The PDK used here is IHP SG13G2 with a modified .lib file: the timing, capacitance and power values were changed, while the .lef, .gds and wire RC files are unchanged. All results below are for the modified .lib, and differ from what the original PDK gives.

==> src/rtl/wb_regfile.sv <==
// Write-back stage and integer register file: selects the ALU or load result,
// commits it to the register file, and serves two ID read ports with same-cycle bypass.
module wb_regfile #(
    parameter int XLEN  = 32,
    parameter int NREG  = 32,
    parameter int AW    = 5,
    parameter int CNT_W = 32
) (
    input  logic             clk,
    input  logic             rst,
    input  logic             wb_aluOut_WB_memOut,
    input  logic             wb_writeReg,
    input  logic [XLEN-1:0]  wb_outMem,
    input  logic [XLEN-1:0]  wb_outAlu,
    input  logic [AW-1:0]    wb_rd,
    input  logic [AW-1:0]    id_rs1,
    input  logic [AW-1:0]    id_rs2,
    output logic [XLEN-1:0]  id_rdata1,
    output logic [XLEN-1:0]  id_rdata2,
    output logic [XLEN-1:0]  wb_data,
    output logic             wb_we_eff,
    output logic [CNT_W-1:0] wr_count,
    output logic [AW-1:0]    last_wr_rd,
    output logic [XLEN-1:0]  last_wr_data
);

    logic [XLEN-1:0]  r_regs [NREG];
    logic [CNT_W-1:0] r_wr_count;
    logic [AW-1:0]    r_last_wr_rd;
    logic [XLEN-1:0]  r_last_wr_data;

    logic [XLEN-1:0]  w_wb_data;
    logic             w_rd_in_range;
    logic             w_we_eff;
    logic [AW-1:0]    w_rs    [2];
    logic [XLEN-1:0]  w_rdata [2];

    assign w_wb_data     = wb_aluOut_WB_memOut ? wb_outMem : wb_outAlu;
    assign w_rd_in_range = (32'(wb_rd) < NREG);
    // Gating with rst keeps both the commit and the bypass quiet during reset.
    assign w_we_eff      = wb_writeReg && (wb_rd != '0) && w_rd_in_range && !rst;

    always_ff @(posedge clk or posedge rst) begin
        if (rst) begin
            for (int i = 0; i < NREG; i++) begin
                r_regs[i] <= '0;
            end
            r_wr_count     <= '0;
            r_last_wr_rd   <= '0;
            r_last_wr_data <= '0;
        end else if (w_we_eff) begin
            r_regs[wb_rd]  <= w_wb_data;
            r_wr_count     <= r_wr_count + 1'b1;
            r_last_wr_rd   <= wb_rd;
            r_last_wr_data <= w_wb_data;
        end
    end

    assign w_rs[0] = id_rs1;
    assign w_rs[1] = id_rs2;

    // Both read ports share one priority: x0 / out-of-range, then bypass, then array.
    for (genvar p = 0; p < 2; p++) begin : g_rd_port
        always_comb begin
            w_rdata[p] = '0;
            if (w_rs[p] == '0 || 32'(w_rs[p]) >= NREG) begin
                w_rdata[p] = '0;
            end else if (w_we_eff && w_rs[p] == wb_rd) begin
                w_rdata[p] = w_wb_data;
            end else begin
                w_rdata[p] = r_regs[w_rs[p]];
            end
        end
    end

    assign id_rdata1    = w_rdata[0];
    assign id_rdata2    = w_rdata[1];
    assign wb_data      = w_wb_data;
    assign wb_we_eff    = w_we_eff;
    assign wr_count     = r_wr_count;
    assign last_wr_rd   = r_last_wr_rd;
    assign last_wr_data = r_last_wr_data;

endmodule
==> config.mk <==
export PLATFORM = ihp-sg13g2
export DESIGN_NAME = wb_regfile
export DESIGN_NICKNAME = d
export VERILOG_FILES = /design/src/rtl/wb_regfile.sv
export SDC_FILE = /design/constraint.sdc
export NUM_CORES = 2
export LEC_CHECK = 0
export BUFFER_PORTS_ARGS = -buffer_cell sg13g2_buf_2
export CAP_MARGIN = 10
export CORE_MARGIN = 24
export CORE_UTILIZATION = 45
export CTS_BUF_LIST = sg13g2_buf_16
export CTS_CLUSTER_DIAMETER = 200
export DETAILED_ROUTE_END_ITERATION = 8
export GPL_TIMING_DRIVEN = 0
export LIB_FILES = /design/modified/sg13g2_stdcell_typ_1p20V_25C.lib
export PLACE_DENSITY = 0.68
export SYNTH_ARGS = -nofsm -noshare
export SYNTH_HDL_FRONTEND = slang
export SYNTH_SLANG_ARGS = --single-unit
==> constraint.sdc <==
create_clock -name clk -period 14.5 [get_ports clk]
set_clock_uncertainty 0.05 [all_clocks]
set_input_delay 2.9 -clock clk [delete_from_list [all_inputs] [get_ports clk]]
set_output_delay 2.9 -clock clk [all_outputs]
set_load 0.05 [all_outputs]
==> ihp-sg13g2_excerpts/config.mk <==
# Some lines of ihp-sg13g2/config.mk
# The design's config.mk overrides what is set with ?=.
export DONT_USE_CELLS += \
sg13g2_lgcp_1 \
sg13g2_sighold \
sg13g2_slgcp_1 \
sg13g2_dfrbp_2
export IO_PLACER_V ?= Metal2
export IO_PLACER_H ?= Metal3
export CORE_MARGIN ?= 17.5
export PLACE_DENSITY ?= 0.65
export MIN_ROUTING_LAYER    ?= Metal2
export MAX_ROUTING_LAYER    ?= Metal5
==> ihp-sg13g2_excerpts/tech.lef <==
# Some lines of ihp-sg13g2/lef/sg13g2_tech.lef
LAYER Metal2
  TYPE ROUTING ;
  DIRECTION VERTICAL ;
  PITCH 0.48 ;
  WIDTH 0.20 ;
END Metal2
LAYER Metal3
  TYPE ROUTING ;
  DIRECTION HORIZONTAL ;
  PITCH 0.42 ;
  WIDTH 0.20 ;
END Metal3
LAYER Metal4
  TYPE ROUTING ;
  DIRECTION VERTICAL ;
  PITCH 0.48 ;
  WIDTH 0.20 ;
END Metal4
LAYER Metal5
  TYPE ROUTING ;
  DIRECTION HORIZONTAL ;
  PITCH 0.42 ;
  WIDTH 0.20 ;
END Metal5
# Some lines of ihp-sg13g2/lef/sg13g2_stdcell.lef
SITE CoreSite
  CLASS CORE ;
  SIZE 0.48 BY 3.78 ;
END CoreSite
==> ihp-sg13g2_excerpts/setRC.tcl <==
# Some lines of ihp-sg13g2/setRC.tcl
# Resistance in kohm and capacitance in pF, per um of wire. Final timing uses extracted values instead.
set_layer_rc -layer Metal2 -resistance 2.53519E-03 -capacitance 1.69121E-04
set_layer_rc -layer Metal3 -resistance 1.54329E-03 -capacitance 1.82832E-04
set_layer_rc -layer Metal4 -resistance 6.31424E-04 -capacitance 1.66454E-04
set_layer_rc -layer Metal5 -resistance 6.84051E-04 -capacitance 8.57431E-05
set_wire_rc -signal -resistance 2.07259E-03 -capacitance 1.73072E-04
set_wire_rc -clock -resistance 2.48603E-03 -capacitance 1.44812E-04
==> ihp-sg13g2_excerpts/modified/cells.lib <==
/* modified .lib: these are not the original PDK's values */
/* An excerpt, not the whole library; the values are the modified ones that the flow read. It holds,
   for a selection of cell families, the type with the most instances after synthesis. Some cells of
   the worst setup path after layout are included. Some of that path's arcs have their delay table,
   with only the index points near the path's slews and loads. Where several tables fit an arc's
   edges, the slowest sets its delay; tables that set no delay on this path are left out. Further
   tables are examples, with their first few index points only. Other cells, attributes and tables
   are omitted. */
/* /design/modified/sg13g2_stdcell_typ_1p20V_25C.lib (modified) */
library (sg13g2_stdcell_typ_1p20V_25C) {
  delay_model : table_lookup;
  capacitive_load_unit (1,pf);
  leakage_power_unit : "1pW";
  time_unit : "1ns";
  voltage_unit : "1V";
  nom_voltage : 1.2;
  power_lut_template (POWER_7x7ds1) {
    variable_1 : input_transition_time;
    variable_2 : total_output_net_capacitance;
  }
  lu_table_template (TIMING_DELAY_7x7ds1) {
    variable_1 : input_net_transition;
    variable_2 : total_output_net_capacitance;
  }
  power_lut_template (passive_POWER_7x1ds1) {
    variable_1 : input_transition_time;
  }
  cell (sg13g2_a21oi_1) {
    area : 9.072;
    cell_leakage_power : 59.528;
    pin (Y) {
      direction : "output";
      function : "!((A1*A2)+B1)";
      internal_power () {
        related_pin : "B1";
        rise_power (POWER_7x7ds1) {
          index_1 ("0.0186, 0.0966");
          index_2 ("0.001, 0.0234, 0.039");
          values ( \
            "0.00246935, 0.00296204, 0.00291659", \
            "0.0024039, 0.00268801, 0.0027409" \
          );
        }
      }
    }
    pin (A1) {
      direction : "input";
      capacitance : 0.00328517;
      rise_capacitance : 0.00325465;
      fall_capacitance : 0.00331569;
    }
    pin (A2) {
      direction : "input";
      capacitance : 0.00332394;
      rise_capacitance : 0.00337444;
      fall_capacitance : 0.00327344;
    }
    pin (B1) {
      direction : "input";
      capacitance : 0.00313734;
      rise_capacitance : 0.00321419;
      fall_capacitance : 0.00306049;
    }
  }
  cell (sg13g2_a22oi_1) {
    area : 10.8486;
    pin (Y) {
      direction : "output";
      function : "!((A1*A2)+(B1*B2))";
      timing () {
        related_pin : "B1";
        timing_sense : negative_unate;
        timing_type : combinational;
        when : "(A1 * !A2)";
        cell_rise (TIMING_DELAY_7x7ds1) {
          index_1 ("0.174, 0.3294, 0.6408");
          index_2 ("0.001, 0.0234");
          values ( \
            "0.140989, 0.337524", \
            "0.17862, 0.417447", \
            "0.230049, 0.541094" \
          );
        }
      }
    }
    pin (A1) {
      direction : "input";
      capacitance : 0.00338293;
      rise_capacitance : 0.00335782;
      fall_capacitance : 0.00340805;
    }
    pin (A2) {
      direction : "input";
      capacitance : 0.0033743;
      rise_capacitance : 0.0034303;
      fall_capacitance : 0.00331832;
    }
    pin (B1) {
      direction : "input";
      capacitance : 0.00331128;
      rise_capacitance : 0.0034608;
      fall_capacitance : 0.00316176;
    }
    pin (B2) {
      direction : "input";
      capacitance : 0.00328678;
      rise_capacitance : 0.00335588;
      fall_capacitance : 0.00321768;
    }
  }
  cell (sg13g2_and2_1) {
    area : 9.072;
    cell_leakage_power : 99.0792;
    pin (X) {
      direction : "output";
      function : "(A*B)";
      timing () {
        related_pin : "A";
        timing_sense : positive_unate;
        timing_type : combinational;
        cell_rise (TIMING_DELAY_7x7ds1) {
          index_1 ("0.0186, 0.0966, 0.174");
          index_2 ("0.001, 0.0234, 0.039");
          values ( \
            "0.08022, 0.163449, 0.21633", \
            "0.11917, 0.203576, 0.256365", \
            "0.144729, 0.230136, 0.283198" \
          );
        }
      }
    }
    pin (A) {
      direction : "input";
      capacitance : 0.00239001;
      rise_capacitance : 0.00239171;
      fall_capacitance : 0.0023883;
    }
    pin (B) {
      direction : "input";
      capacitance : 0.00238395;
      rise_capacitance : 0.00243413;
      fall_capacitance : 0.00233378;
    }
  }
  cell (sg13g2_buf_1) {
    area : 7.2576;
    pin (X) {
      direction : "output";
      function : "A";
      timing () {
        related_pin : "A";
        timing_sense : positive_unate;
        timing_type : combinational;
        cell_rise (TIMING_DELAY_7x7ds1) {
          index_1 ("0.0186, 0.0966, 0.174");
          index_2 ("0.0648, 0.108, 0.18, 0.3");
          values ( \
            "0.19158, 0.291304, 0.457511, 0.734275", \
            "0.219693, 0.31957, 0.485696, 0.762729", \
            "0.237612, 0.337355, 0.503733, 0.780422" \
          );
        }
      }
    }
    pin (A) {
      direction : "input";
      capacitance : 0.00205968;
      rise_capacitance : 0.00208638;
      fall_capacitance : 0.00203299;
    }
  }
  cell (sg13g2_buf_2) {
    area : 9.072;
    cell_leakage_power : 119.82;
    pin (X) {
      direction : "output";
      function : "A";
      timing () {
        related_pin : "A";
        timing_sense : positive_unate;
        timing_type : combinational;
        cell_rise (TIMING_DELAY_7x7ds1) {
          index_1 ("0.0186, 0.0966, 0.174, 0.3294, 0.6408, 1.263");
          index_2 ("0.0468, 0.078");
          values ( \
            "0.104748, 0.141073", \
            "0.13672, 0.173005", \
            "0.158056, 0.194397", \
            "0.190665, 0.226414", \
            "0.238832, 0.274205", \
            "0.305823, 0.341888" \
          );
        }
      }
    }
    pin (A) {
      direction : "input";
      capacitance : 0.00238353;
      rise_capacitance : 0.00242333;
      fall_capacitance : 0.00234372;
    }
  }
  cell (sg13g2_buf_4) {
    area : 14.5152;
    pin (X) {
      direction : "output";
      function : "A";
      timing () {
        related_pin : "A";
        timing_sense : positive_unate;
        timing_type : combinational;
        cell_rise (TIMING_DELAY_7x7ds1) {
          index_1 ("0.0186, 0.0966, 0.174, 0.3294, 0.6408, 1.263");
          index_2 ("0.001, 0.0936");
          values ( \
            "0.058816, 0.121572", \
            "0.0934265, 0.157164", \
            "0.117917, 0.183707", \
            "0.154393, 0.224637", \
            "0.20783, 0.285202", \
            "0.285181, 0.375765" \
          );
        }
      }
    }
    pin (A) {
      direction : "input";
      capacitance : 0.00336896;
      rise_capacitance : 0.00351187;
      fall_capacitance : 0.00322605;
    }
  }
  cell (sg13g2_dfrbpq_1) {
    area : 48.9888;
    cell_leakage_power : 525.831;
    pin (Q) {
      direction : "output";
      function : "IQ";
      timing () {
        related_pin : "CLK";
        timing_sense : non_unate;
        timing_type : rising_edge;
        cell_rise (TIMING_DELAY_7x7ds1) {
          index_1 ("0.0186, 0.0966, 0.174");
          index_2 ("0.001, 0.0234, 0.039");
          values ( \
            "0.121923, 0.172814, 0.2066", \
            "0.151229, 0.202568, 0.236445", \
            "0.171251, 0.222495, 0.256363" \
          );
        }
      }
    }
    pin (CLK) {
      direction : "input";
      capacitance : 0.00238192;
      rise_capacitance : 0.00255364;
      fall_capacitance : 0.00218159;
      internal_power () {
        rise_power (passive_POWER_7x1ds1) {
          index_1 ("0.0186, 0.0966, 0.174");
          values ( \
            "0.012041, 0.0116199, 0.0116487" \
          );
        }
      }
    }
    pin (D) {
      direction : "input";
      capacitance : 0.00122087;
      rise_capacitance : 0.0012122;
      fall_capacitance : 0.00122956;
    }
    pin (RESET_B) {
      direction : "input";
      capacitance : 0.00437453;
      rise_capacitance : 0.00438307;
      fall_capacitance : 0.00436741;
    }
    ff (IQ,IQN) {
      clear : "RESET_B'";
      clocked_on : "CLK";
      next_state : "D";
    }
  }
  cell (sg13g2_inv_1) {
    area : 5.4432;
    cell_leakage_power : 47.2524;
    pin (Y) {
      direction : "output";
      function : "!(A)";
      timing () {
        related_pin : "A";
        timing_sense : negative_unate;
        timing_type : combinational;
        cell_rise (TIMING_DELAY_7x7ds1) {
          index_1 ("0.0186, 0.0966, 0.174");
          index_2 ("0.001, 0.0234");
          values ( \
            "0.0170687, 0.0704644", \
            "0.0330617, 0.105725", \
            "0.0410512, 0.133655" \
          );
        }
      }
    }
    pin (A) {
      direction : "input";
      capacitance : 0.00352696;
      rise_capacitance : 0.00359062;
      fall_capacitance : 0.00346332;
    }
  }
  cell (sg13g2_mux4_1) {
    area : 38.1024;
    cell_leakage_power : 316.183;
    pin (X) {
      direction : "output";
      function : "(A0*(!S0*!S1))+(A1*(S0*!S1))+(A2*(!S0*S1))+(A3*(S0*S1))";
      timing () {
        related_pin : "A0";
        timing_sense : positive_unate;
        timing_type : combinational;
        cell_rise (TIMING_DELAY_7x7ds1) {
          index_1 ("0.0186, 0.0966");
          index_2 ("0.001, 0.0234");
          values ( \
            "0.130618, 0.206316", \
            "0.161924, 0.23775" \
          );
        }
      }
      internal_power () {
        related_pin : "S1";
        rise_power (POWER_7x7ds1) {
          index_1 ("0.0186, 0.0966");
          index_2 ("0.001, 0.0234");
          values ( \
            "0.00751083, 0.00781303", \
            "0.00780717, 0.00817319" \
          );
        }
      }
    }
    pin (A0) {
      direction : "input";
      capacitance : 0.00244851;
      rise_capacitance : 0.00248677;
      fall_capacitance : 0.00241025;
    }
    pin (A1) {
      direction : "input";
      capacitance : 0.00242857;
      rise_capacitance : 0.00246448;
      fall_capacitance : 0.00239267;
    }
    pin (A2) {
      direction : "input";
      capacitance : 0.00244732;
      rise_capacitance : 0.00248406;
      fall_capacitance : 0.00241058;
    }
    pin (A3) {
      direction : "input";
      capacitance : 0.00250167;
      rise_capacitance : 0.00253738;
      fall_capacitance : 0.00246595;
    }
    pin (S0) {
      direction : "input";
      capacitance : 0.00725893;
      rise_capacitance : 0.00865098;
      fall_capacitance : 0.00586687;
    }
    pin (S1) {
      direction : "input";
      capacitance : 0.00441588;
      rise_capacitance : 0.0044645;
      fall_capacitance : 0.00436726;
    }
  }
  cell (sg13g2_nand2_1) {
    area : 7.2576;
    cell_leakage_power : 56.8719;
    pin (Y) {
      direction : "output";
      function : "!(A*B)";
    }
    pin (A) {
      direction : "input";
      capacitance : 0.00363627;
      rise_capacitance : 0.00368883;
      fall_capacitance : 0.00358372;
    }
    pin (B) {
      direction : "input";
      capacitance : 0.00375243;
      rise_capacitance : 0.003901;
      fall_capacitance : 0.00360385;
    }
  }
  cell (sg13g2_nand3_1) {
    area : 9.072;
    pin (Y) {
      direction : "output";
      function : "!(A*B*C)";
      timing () {
        related_pin : "C";
        timing_sense : negative_unate;
        timing_type : combinational;
        cell_fall (TIMING_DELAY_7x7ds1) {
          index_1 ("0.0966, 0.174, 0.3294");
          index_2 ("0.001, 0.0234");
          values ( \
            "0.109419, 0.295367", \
            "0.131853, 0.330242", \
            "0.162689, 0.389966" \
          );
        }
      }
    }
    pin (A) {
      direction : "input";
      capacitance : 0.00362851;
      rise_capacitance : 0.00367383;
      fall_capacitance : 0.00358319;
    }
    pin (B) {
      direction : "input";
      capacitance : 0.00379196;
      rise_capacitance : 0.00392479;
      fall_capacitance : 0.00365913;
    }
    pin (C) {
      direction : "input";
      capacitance : 0.00375375;
      rise_capacitance : 0.00390632;
      fall_capacitance : 0.00360119;
    }
  }
  cell (sg13g2_nor2_1) {
    area : 7.2576;
    cell_leakage_power : 49.7541;
    pin (Y) {
      direction : "output";
      function : "!(A+B)";
      timing () {
        related_pin : "A";
        timing_sense : negative_unate;
        timing_type : combinational;
        cell_rise (TIMING_DELAY_7x7ds1) {
          index_1 ("0.0186, 0.0966, 0.174");
          index_2 ("0.001, 0.0234");
          values ( \
            "0.0578881, 0.238625", \
            "0.0905426, 0.281575", \
            "0.108286, 0.31905" \
          );
        }
      }
    }
    pin (A) {
      direction : "input";
      capacitance : 0.00261498;
      rise_capacitance : 0.00259047;
      fall_capacitance : 0.00263949;
    }
    pin (B) {
      direction : "input";
      capacitance : 0.00251039;
      rise_capacitance : 0.00257378;
      fall_capacitance : 0.00244699;
    }
  }
  cell (sg13g2_o21ai_1) {
    area : 9.072;
    cell_leakage_power : 78.5168;
    pin (Y) {
      direction : "output";
      function : "!((A1+A2)*B1)";
      timing () {
        related_pin : "A1";
        timing_sense : negative_unate;
        timing_type : combinational;
        cell_fall (TIMING_DELAY_7x7ds1) {
          index_1 ("0.174, 0.3294, 0.6408, 1.263");
          index_2 ("0.001, 0.0234");
          values ( \
            "0.107863, 0.247558", \
            "0.133764, 0.305459", \
            "0.16511, 0.39415", \
            "0.200084, 0.519757" \
          );
        }
      }
      timing () {
        related_pin : "B1";
        timing_sense : negative_unate;
        timing_type : combinational;
        when : "(!A1 * A2)";
        cell_rise (TIMING_DELAY_7x7ds1) {
          index_1 ("0.174, 0.3294");
          index_2 ("0.0234, 0.039");
          values ( \
            "0.22014, 0.289501", \
            "0.289891, 0.374318" \
          );
        }
      }
    }
    pin (A1) {
      direction : "input";
      capacitance : 0.00407958;
      rise_capacitance : 0.00419166;
      fall_capacitance : 0.00396749;
    }
    pin (A2) {
      direction : "input";
      capacitance : 0.00404213;
      rise_capacitance : 0.00426832;
      fall_capacitance : 0.00381593;
    }
    pin (B1) {
      direction : "input";
      capacitance : 0.00388365;
      rise_capacitance : 0.00399254;
      fall_capacitance : 0.00377476;
    }
  }
  cell (sg13g2_or2_1) {
    area : 9.072;
    cell_leakage_power : 68.937;
    pin (X) {
      direction : "output";
      function : "(A+B)";
      timing () {
        related_pin : "A";
        timing_sense : positive_unate;
        timing_type : combinational;
        cell_rise (TIMING_DELAY_7x7ds1) {
          index_1 ("0.0186, 0.0966");
          index_2 ("0.001, 0.0234, 0.039");
          values ( \
            "0.0715857, 0.155373, 0.210533", \
            "0.118784, 0.203236, 0.258463" \
          );
        }
      }
    }
    pin (A) {
      direction : "input";
      capacitance : 0.00318469;
      rise_capacitance : 0.0031725;
      fall_capacitance : 0.00319687;
    }
    pin (B) {
      direction : "input";
      capacitance : 0.00296328;
      rise_capacitance : 0.00303016;
      fall_capacitance : 0.0028964;
    }
  }
  cell (sg13g2_xnor2_1) {
    area : 14.5152;
    cell_leakage_power : 99.3312;
    pin (Y) {
      direction : "output";
      function : "!(A^B)";
      timing () {
        related_pin : "A";
        timing_sense : non_unate;
        timing_type : combinational;
        cell_rise (TIMING_DELAY_7x7ds1) {
          index_1 ("0.0186, 0.0966");
          index_2 ("0.001, 0.0234, 0.039");
          values ( \
            "0.0750666, 0.257253, 0.381359", \
            "0.113074, 0.301645, 0.426253" \
          );
        }
      }
    }
    pin (A) {
      direction : "input";
      capacitance : 0.00550935;
      rise_capacitance : 0.00554188;
      fall_capacitance : 0.00547683;
    }
    pin (B) {
      direction : "input";
      capacitance : 0.00498654;
      rise_capacitance : 0.00500742;
      fall_capacitance : 0.00496567;
    }
  }
}
(results with the modified .lib)
Yosys cells after proc, flatten, opt, wreduce, memory -nomap -nowiden

Index checks and enable logic that the tools add are counted.

Output and inout bits: 166
Memories kept: 0
Bits of input ports: 83
Register bits: 1093
Word-level logic and storage cells: 68
RAM bits: 0
Latch bits: 0
ROM bits: 0

Divide/modulo/power cells: 0
Equal/unequal tests: 2
Multiply operators: 0
Bitwise gates (word level): 3
$lt $le $gt $ge: 4
Shift-type cells: 0
Mux-type cells: 14
Reductions and logical operators: 9
$add $sub $neg: 1

Operators by type and width:

| cell                                                                  | number |
|---|---|
| 1024-bit bitwise mux                                                  | 1 |
| 32-bit binary-select mux with 5-bit select                            | 2 |
| 32-bit two-way mux                                                    | 10 |
| 32-bit demux with 5-bit select                                        | 1 |
| 32-bit by 1-bit adder with 32-bit output (second input constant)      | 1 |
| 6-bit >= comparator (second input constant)                           | 3 |
| 5-bit NOT with 6-bit output                                           | 3 |
| 5-bit equality test                                                   | 2 |
| 5-bit logical NOT                                                     | 2 |
| 6-bit by 1-bit < comparator with 1-bit output (second input constant) | 1 |
| 1-bit logical AND                                                     | 5 |
| 5-bit nonzero test                                                    | 1 |
| 1-bit logical NOT                                                     | 1 |

Longest topological paths before layout

Depth after elaboration: 6
Gate-level depth with buffers: 12
Mapped depth without buffers: 7

Worst setup path before layout

OpenSTA, ideal clock, no wires.

Path kind: input-to-output
Start: in wb_rd[0]
End: out id_rdata1[31]
Path slack: 7.028 ns
Arrival time: 4.522 ns
Stages on the path: 11
Required time: 11.550 ns
Cells stage by stage: buf_8 > nor4_1 > a21o_1 > buf_8 > inv_2 > nand4_1 > buf_8 > and2_1 > buf_4 > o21ai_1 > o21ai_1

Word-level cells in the longest chain between the ends: 6

RTL lines:

| element                         | RTL line | source |
|---|---|---|
| from (decl)                     | 15       | `input logic [AW-1:0] wb_rd,` |
| 5-bit nonzero test              | 41       | `assign w_we_eff = wb_writeReg && (wb_rd != '0) && w_rd_in_range && !rst;` |
| 1-bit logical AND (2 in series) | 41       |  |
| via wb_we_eff                   | 21       | `output logic wb_we_eff,` |
| 1-bit logical AND               | 68       | `end else if (w_we_eff && w_rs[p] == wb_rd) begin` |
| 32-bit two-way mux              | 68       |  |
| 32-bit two-way mux              | 66       | `if (w_rs[p] == '0 \|\| 32'(w_rs[p]) >= NREG) begin` |
| to (decl)                       | 18       | `output logic [XLEN-1:0] id_rdata1,` |

The timed path passes the listed nets, and every way through them passes these cells.

Worst setup path in the final report

Start: in id_rs1[0]
End: out id_rdata1[29]

Word-level cells in the longest chain between the ends: 6

RTL lines:

| element                                                | RTL line | source |
|---|---|---|
| from (decl)                                            | 16       | `input logic [AW-1:0] id_rs1,` |
| 5-bit NOT with 6-bit output (not written as such)      | 71       | `w_rdata[p] = r_regs[w_rs[p]];` |
| 32-bit binary-select mux with 5-bit select             | 71       |  |
| 32-bit two-way mux (not written as such) (2 in series) | 71       |  |
| 32-bit two-way mux                                     | 68       |  |
| 32-bit two-way mux (*)                                 | 66       |  |

Mark *: on every way between the ends. The rest lies on a longest branch, timed or not. The select of a mux whose other input is x is not followed.

The excerpt's cells in the synthesized netlist

Instances and area:

| library cell                  | number | area of all instances (um^2) |
|---|---|---|
| nor2_1                        | 1131   | 8208.3 |
| a21oi_1                       | 1067   | 9679.8 |
| dfrbpq_1                      | 1061   | 51977.1 |
| mux4_1                        | 411    | 15660.1 |
| buf_2                         | 284    | 2576.4 |
| buf_1                         | 280    | 2032.1 |
| o21ai_1                       | 215    | 1950.5 |
| nand2_1                       | 127    | 921.7 |
| a22oi_1                       | 89     | 965.5 |
| nand3_1                       | 63     | 571.5 |
| inv_1                         | 51     | 277.6 |
| buf_4                         | 48     | 696.7 |
| xnor2_1                       | 30     | 435.5 |
| and2_1                        | 15     | 136.1 |
| or2_1                         | 11     | 99.8 |
| types not in the excerpt (21) | 529    | 6920.1 |
| all cells                     | 5412   | 103109.0 |

Slew, load and delay along the final worst setup path

Loads are pin plus wire capacitance. Wire resistance can move a delay away from a plain table lookup.

Path kind: input-to-output
Input arrival: 2.9000 ns

Arc by arc:

| library cell | arc     | transitions  | wire delay to the input (ns) | input transition (ns) | fanout | load capacitance (pF) | arc delay (ns) | arrival at the output (ns) |
|---|---|---|---|---|---|---|---|---|
| buf_2        | A to X  | rise to rise | 0.0003                       | 0.0005                | 5      | 0.0743                | 0.1274         | 3.0276 |
| buf_4        | A to X  | rise to rise | 0.0012                       | 0.1307                | 2      | 0.0685                | 0.1488         | 3.1776 |
| buf_1        | A to X  | rise to rise | 0.0007                       | 0.0714                | 8      | 0.1786                | 0.4674         | 3.6458 |
| buf_4        | A to X  | rise to rise | 0.0163                       | 0.6029                | 3      | 0.0923                | 0.2708         | 3.9328 |
| buf_1        | A to X  | rise to rise | 0.0030                       | 0.1046                | 8      | 0.2180                | 0.5662         | 4.5020 |
| buf_4        | A to X  | rise to rise | 0.0138                       | 0.7312                | 3      | 0.0740                | 0.2804         | 4.7963 |
| buf_1        | A to X  | rise to rise | 0.0014                       | 0.0905                | 8      | 0.1653                | 0.4399         | 5.2376 |
| buf_4        | A to X  | rise to rise | 0.0197                       | 0.5564                | 3      | 0.0787                | 0.2532         | 5.5106 |
| buf_1        | A to X  | rise to rise | 0.0007                       | 0.0911                | 8      | 0.1545                | 0.4195         | 5.9308 |
| buf_2        | A to X  | rise to rise | 0.0130                       | 0.5201                | 3      | 0.0711                | 0.2458         | 6.1897 |
| buf_1        | A to X  | rise to rise | 0.0036                       | 0.1278                | 8      | 0.1347                | 0.3837         | 6.5771 |
| o21ai_1      | A1 to Y | rise to fall | 0.0013                       | 0.4557                | 1      | 0.0214                | 0.3231         | 6.9014 |
| a22oi_1      | B1 to Y | fall to rise | 0.0008                       | 0.2431                | 1      | 0.0112                | 0.2560         | 7.1582 |
| nand3_1      | C to Y  | rise to fall | 0.0002                       | 0.2054                | 1      | 0.0051                | 0.1755         | 7.3339 |
| o21ai_1      | B1 to Y | fall to rise | 0.0000                       | 0.1742                | 1      | 0.0292                | 0.2455         | 7.5794 |
| buf_2        | A to X  | rise to rise | 0.0013                       | 0.3797                | 1      | 0.0567                | 0.2090         | 7.7897 |

Arrival time: 7.7911 ns
Required time: 11.5500 ns
Path slack: 3.7589 ns

(results with the modified .lib)
==> impl_metrics.json <==
{
  "tns_ns": 0,
  "die_x_um": 526.7,
  "critPathMaxFanout": 8,
  "grt_first_pass_wirelength_mm": 560.8,
  "synth.distinct_cells": 36,
  "cts_max_level": 5,
  "violations": "fanout limit",
  "insertion_delay_ns": 0.33,
  "cp_common_cell": "buf_1",
  "antenna_cells": 0,
  "r2r_setup_slack_ns": 12.49,
  "p_per_area_nw_per_um2": 76.91,
  "r2r-start": "wr_count[3]",
  "finalCritPeriodShare": 0.7408,
  "postCtsHoldBufs": 0,
  "syn_inst": 5412,
  "path_clk_slew_ns": 0.02,
  "worstSetupEndpointType": "primary output",
  "rows": 125,
  "start_util": 0.4560,
  "synth-seq-area-share": 0.5041,
  "hold_path_end": "wr_count[31]",
  "cts_resized": 0,
  "port_buffers": 232,
  "pre_cts_ws_ns": 3.884,
  "firstDrtPassIters": 6,
  "ir_drop_mv": 1.602,
  "leakagePower_nw": 6683,
  "slew_violations": 0,
  "ant_nets": 0,
  "grt-ovfl-total": 0,
  "yosys-top-cells-area": "dfrbpq_1, mux4_1, a21oi_1",
  "synth_warnings": 1,
  "cts_setup_buffers": 0,
  "synth_top_cell_area_share": 0.5041,
  "synth.cell_area_um2": 103100,
  "grt_max_degree": 17,
  "hold_viol": 0,
  "vias": 56870,
  "min_path_type": "reg2reg",
  "slowest_delay_ns": 0.57,
  "antenna_found_initial": 3,
  "layout.nets": 6636,
  "avgViaCountPerCell": 8.673,
  "ys_seq_elements": 1061,
  "fmax_mhz": 93.10,
  "gp_congestion": 0.7142,
  "avgSynthCellArea_um2": 19.05,
  "synth_nets": 5495,
  "drv_cap": 0,
  "synth_top_cell_by_area": "dfrbpq_1",
  "grt_pass1_vias": 52320,
  "rsz0062_at_grt": "no",
  "die-area_um2": 277400,
  "layout-drive-gt1-share": 0.1179,
  "drt_wl_total_mm": 432.0,
  "worst-setup-path-type": "in2out",
  "drc": 0,
  "cts.path.max_buffers": 4,
  "status": "complete, but fails checks",
  "setup_viol": 0,
  "worstMarginPinSlew_ns": 0.9489,
  "dieHeight_um": 526.7,
  "clock_sinks": 1061,
  "track_usage": 0.1930,
  "path_cells": "buf_2 > buf_4 > buf_1 > buf_4 > buf_1 > buf_4 > buf_1 > buf_4 > buf_1 > buf_2 > buf_1 > o21ai_1 > a22oi_1 > nand3_1 > o21ai_1 > buf_2",
  "wl_per_cell_um": 65.89,
  "hold_start": "wr_count[31]",
  "relSlewSlack": 0.6216,
  "drtIter0Drc": 8705,
  "coreArea_um2": 226100,
  "cp_slowest_cell": "buf_1",
  "r2r_cells": 11,
  "io_pins": 249,
  "finalCriticalPeriod_ns": 10.74,
  "tritoncts": "built",
  "rr_endpoint": "wr_count[22]",
  "fin_ws_ns": 3.759,
  "tap_cells": 0,
  "cts_root_buffer": "buf_16",
  "start_kind": "primary input",
  "cts_buffers": 182,
  "required_ns": 11.55,
  "area_growth_pct": 15.38,
  "fanout_violations": 1,
  "hpwl_mm": 345.3,
  "hold_path_depth": 1,
  "arrival_ns": 7.79
}
worst max-delay path, delay by kind of cell:
kind | cells | cell delay, ns
buffers and inverters | 12 | 3.82
AO/OA/AOI/OAI | 3 | 0.83
AND/OR/NAND/NOR | 1 | 0.18
worst max-delay path by stage:
stage          startpoint          endpoint  slack, ns  cells past startpoint
2_1_floorplan         rst   last_wr_data[0]       5.24                      1
3_3_place_gp          rst  last_wr_data[26]       1.66                      2
3_5_place_dp    id_rs1[0]     id_rdata1[11]       3.88                     16
4_1_cts         id_rs1[0]     id_rdata1[11]       3.88                     16
5_1_grt         id_rs1[0]     id_rdata1[29]       3.84                     16
6_report        id_rs1[0]     id_rdata1[29]       3.76                     16
through the flow:
stage	hold WS, ns	cells	util	instance area, um2	total power [mW]
2_1_floorplan	0.2189	5412	-	103100	6.267
3_3_place_gp	0.1930	5644	0.4653	105200	6.808
3_5_place_dp	0.1964	6369	0.4886	110500	6.749
4_1_cts	0.2006	6557	0.5261	119000	9.012
5_1_grt	0.2191	6557	0.5261	119000	9.271
6_report	0.1973	6557	0.5261	119000	9.149
where the power goes:
part	internal (mW)	switching (mW)	total, mW
logic	0.538	0.871	1.41
registers	5.12	0.294	5.41
clock network	1.41	0.914	2.33
kinds of logic (layout without fill, tap and decap cells):
kind of cell,count (synthesis),count (layout),synth area share
buffers and inverters,677,1822,0.05745
xor gates and xnor gates,42,42,0.005913
muxes,536,536,0.1739
DFF,1061,1061,0.5041
and+or+nand+nor,1630,1630,0.1232
AOI/OAI and AO/OA,1466,1466,0.1354
sequential cells by signal, summed over array words and instances (netlist names):
register and flops:
last_wr_data 32, wr_count 32, r_regs 992, last_wr_rd 5
synthesized netlist by cell type (all sizes together):
cell    count
a21o        5
a21oi    1067
a221oi     90
a22oi      89
and2       15
and3        5
and4        4
buf       624
dfrbpq   1061
inv        53
mux2      125
mux4      411
nand2     128
nand2b    101
nand3      63
nand4      34
nor2     1133
nor2b      70
nor3       39
nor4       19
o21ai     215
or2        11
or3         5
or4         3
xnor2      30
xor2       12
final cells by class:
type,count,area (um2)
fillers,12090,107100
clock buffers,187,8482
multi-input cells,3674,45210
repair buffers,957,7366
flip-flops and latches,1061,51980
plain buffers,624,5632
inverters,53,293.9
clock inverters,1,7.258
metal layers:
layer,global-route usage,routed length (um),vias up
Metal1,-,-,22900
Metal2,0.3717,152400,26920
Metal3,0.3092,184800,5860
Metal4,0.07369,71060,1186
Metal5,0.02669,23770,-
layout by cell type, fill, tap and decap left out, types with 2 or more instances in the layout:
cell type	synthesis	final
or3_1	5	5
nand3_1	63	63
a21oi_1	1067	1067
nor2_2	2	2
inv_2	2	4
mux2_1	125	125
buf_8	10	10
a21o_1	5	5
and2_1	15	15
nand2b_1	100	100
nand4_1	34	34
nand2_1	127	127
nor3_1	38	38
buf_1	280	1005
and3_1	5	5
o21ai_1	215	215
nor2b_1	70	70
xor2_1	12	12
nor4_1	18	18
a221oi_1	90	90
and4_1	4	4
or2_1	11	11
buf_4	48	48
dfrbpq_1	1061	1061
buf_16	2	189
mux4_1	411	411
a22oi_1	89	89
buf_2	284	516
or4_1	3	3
nor2_1	1131	1131
inv_1	51	50
xnor2_1	30	30
(Power assumes the default switching activity.)
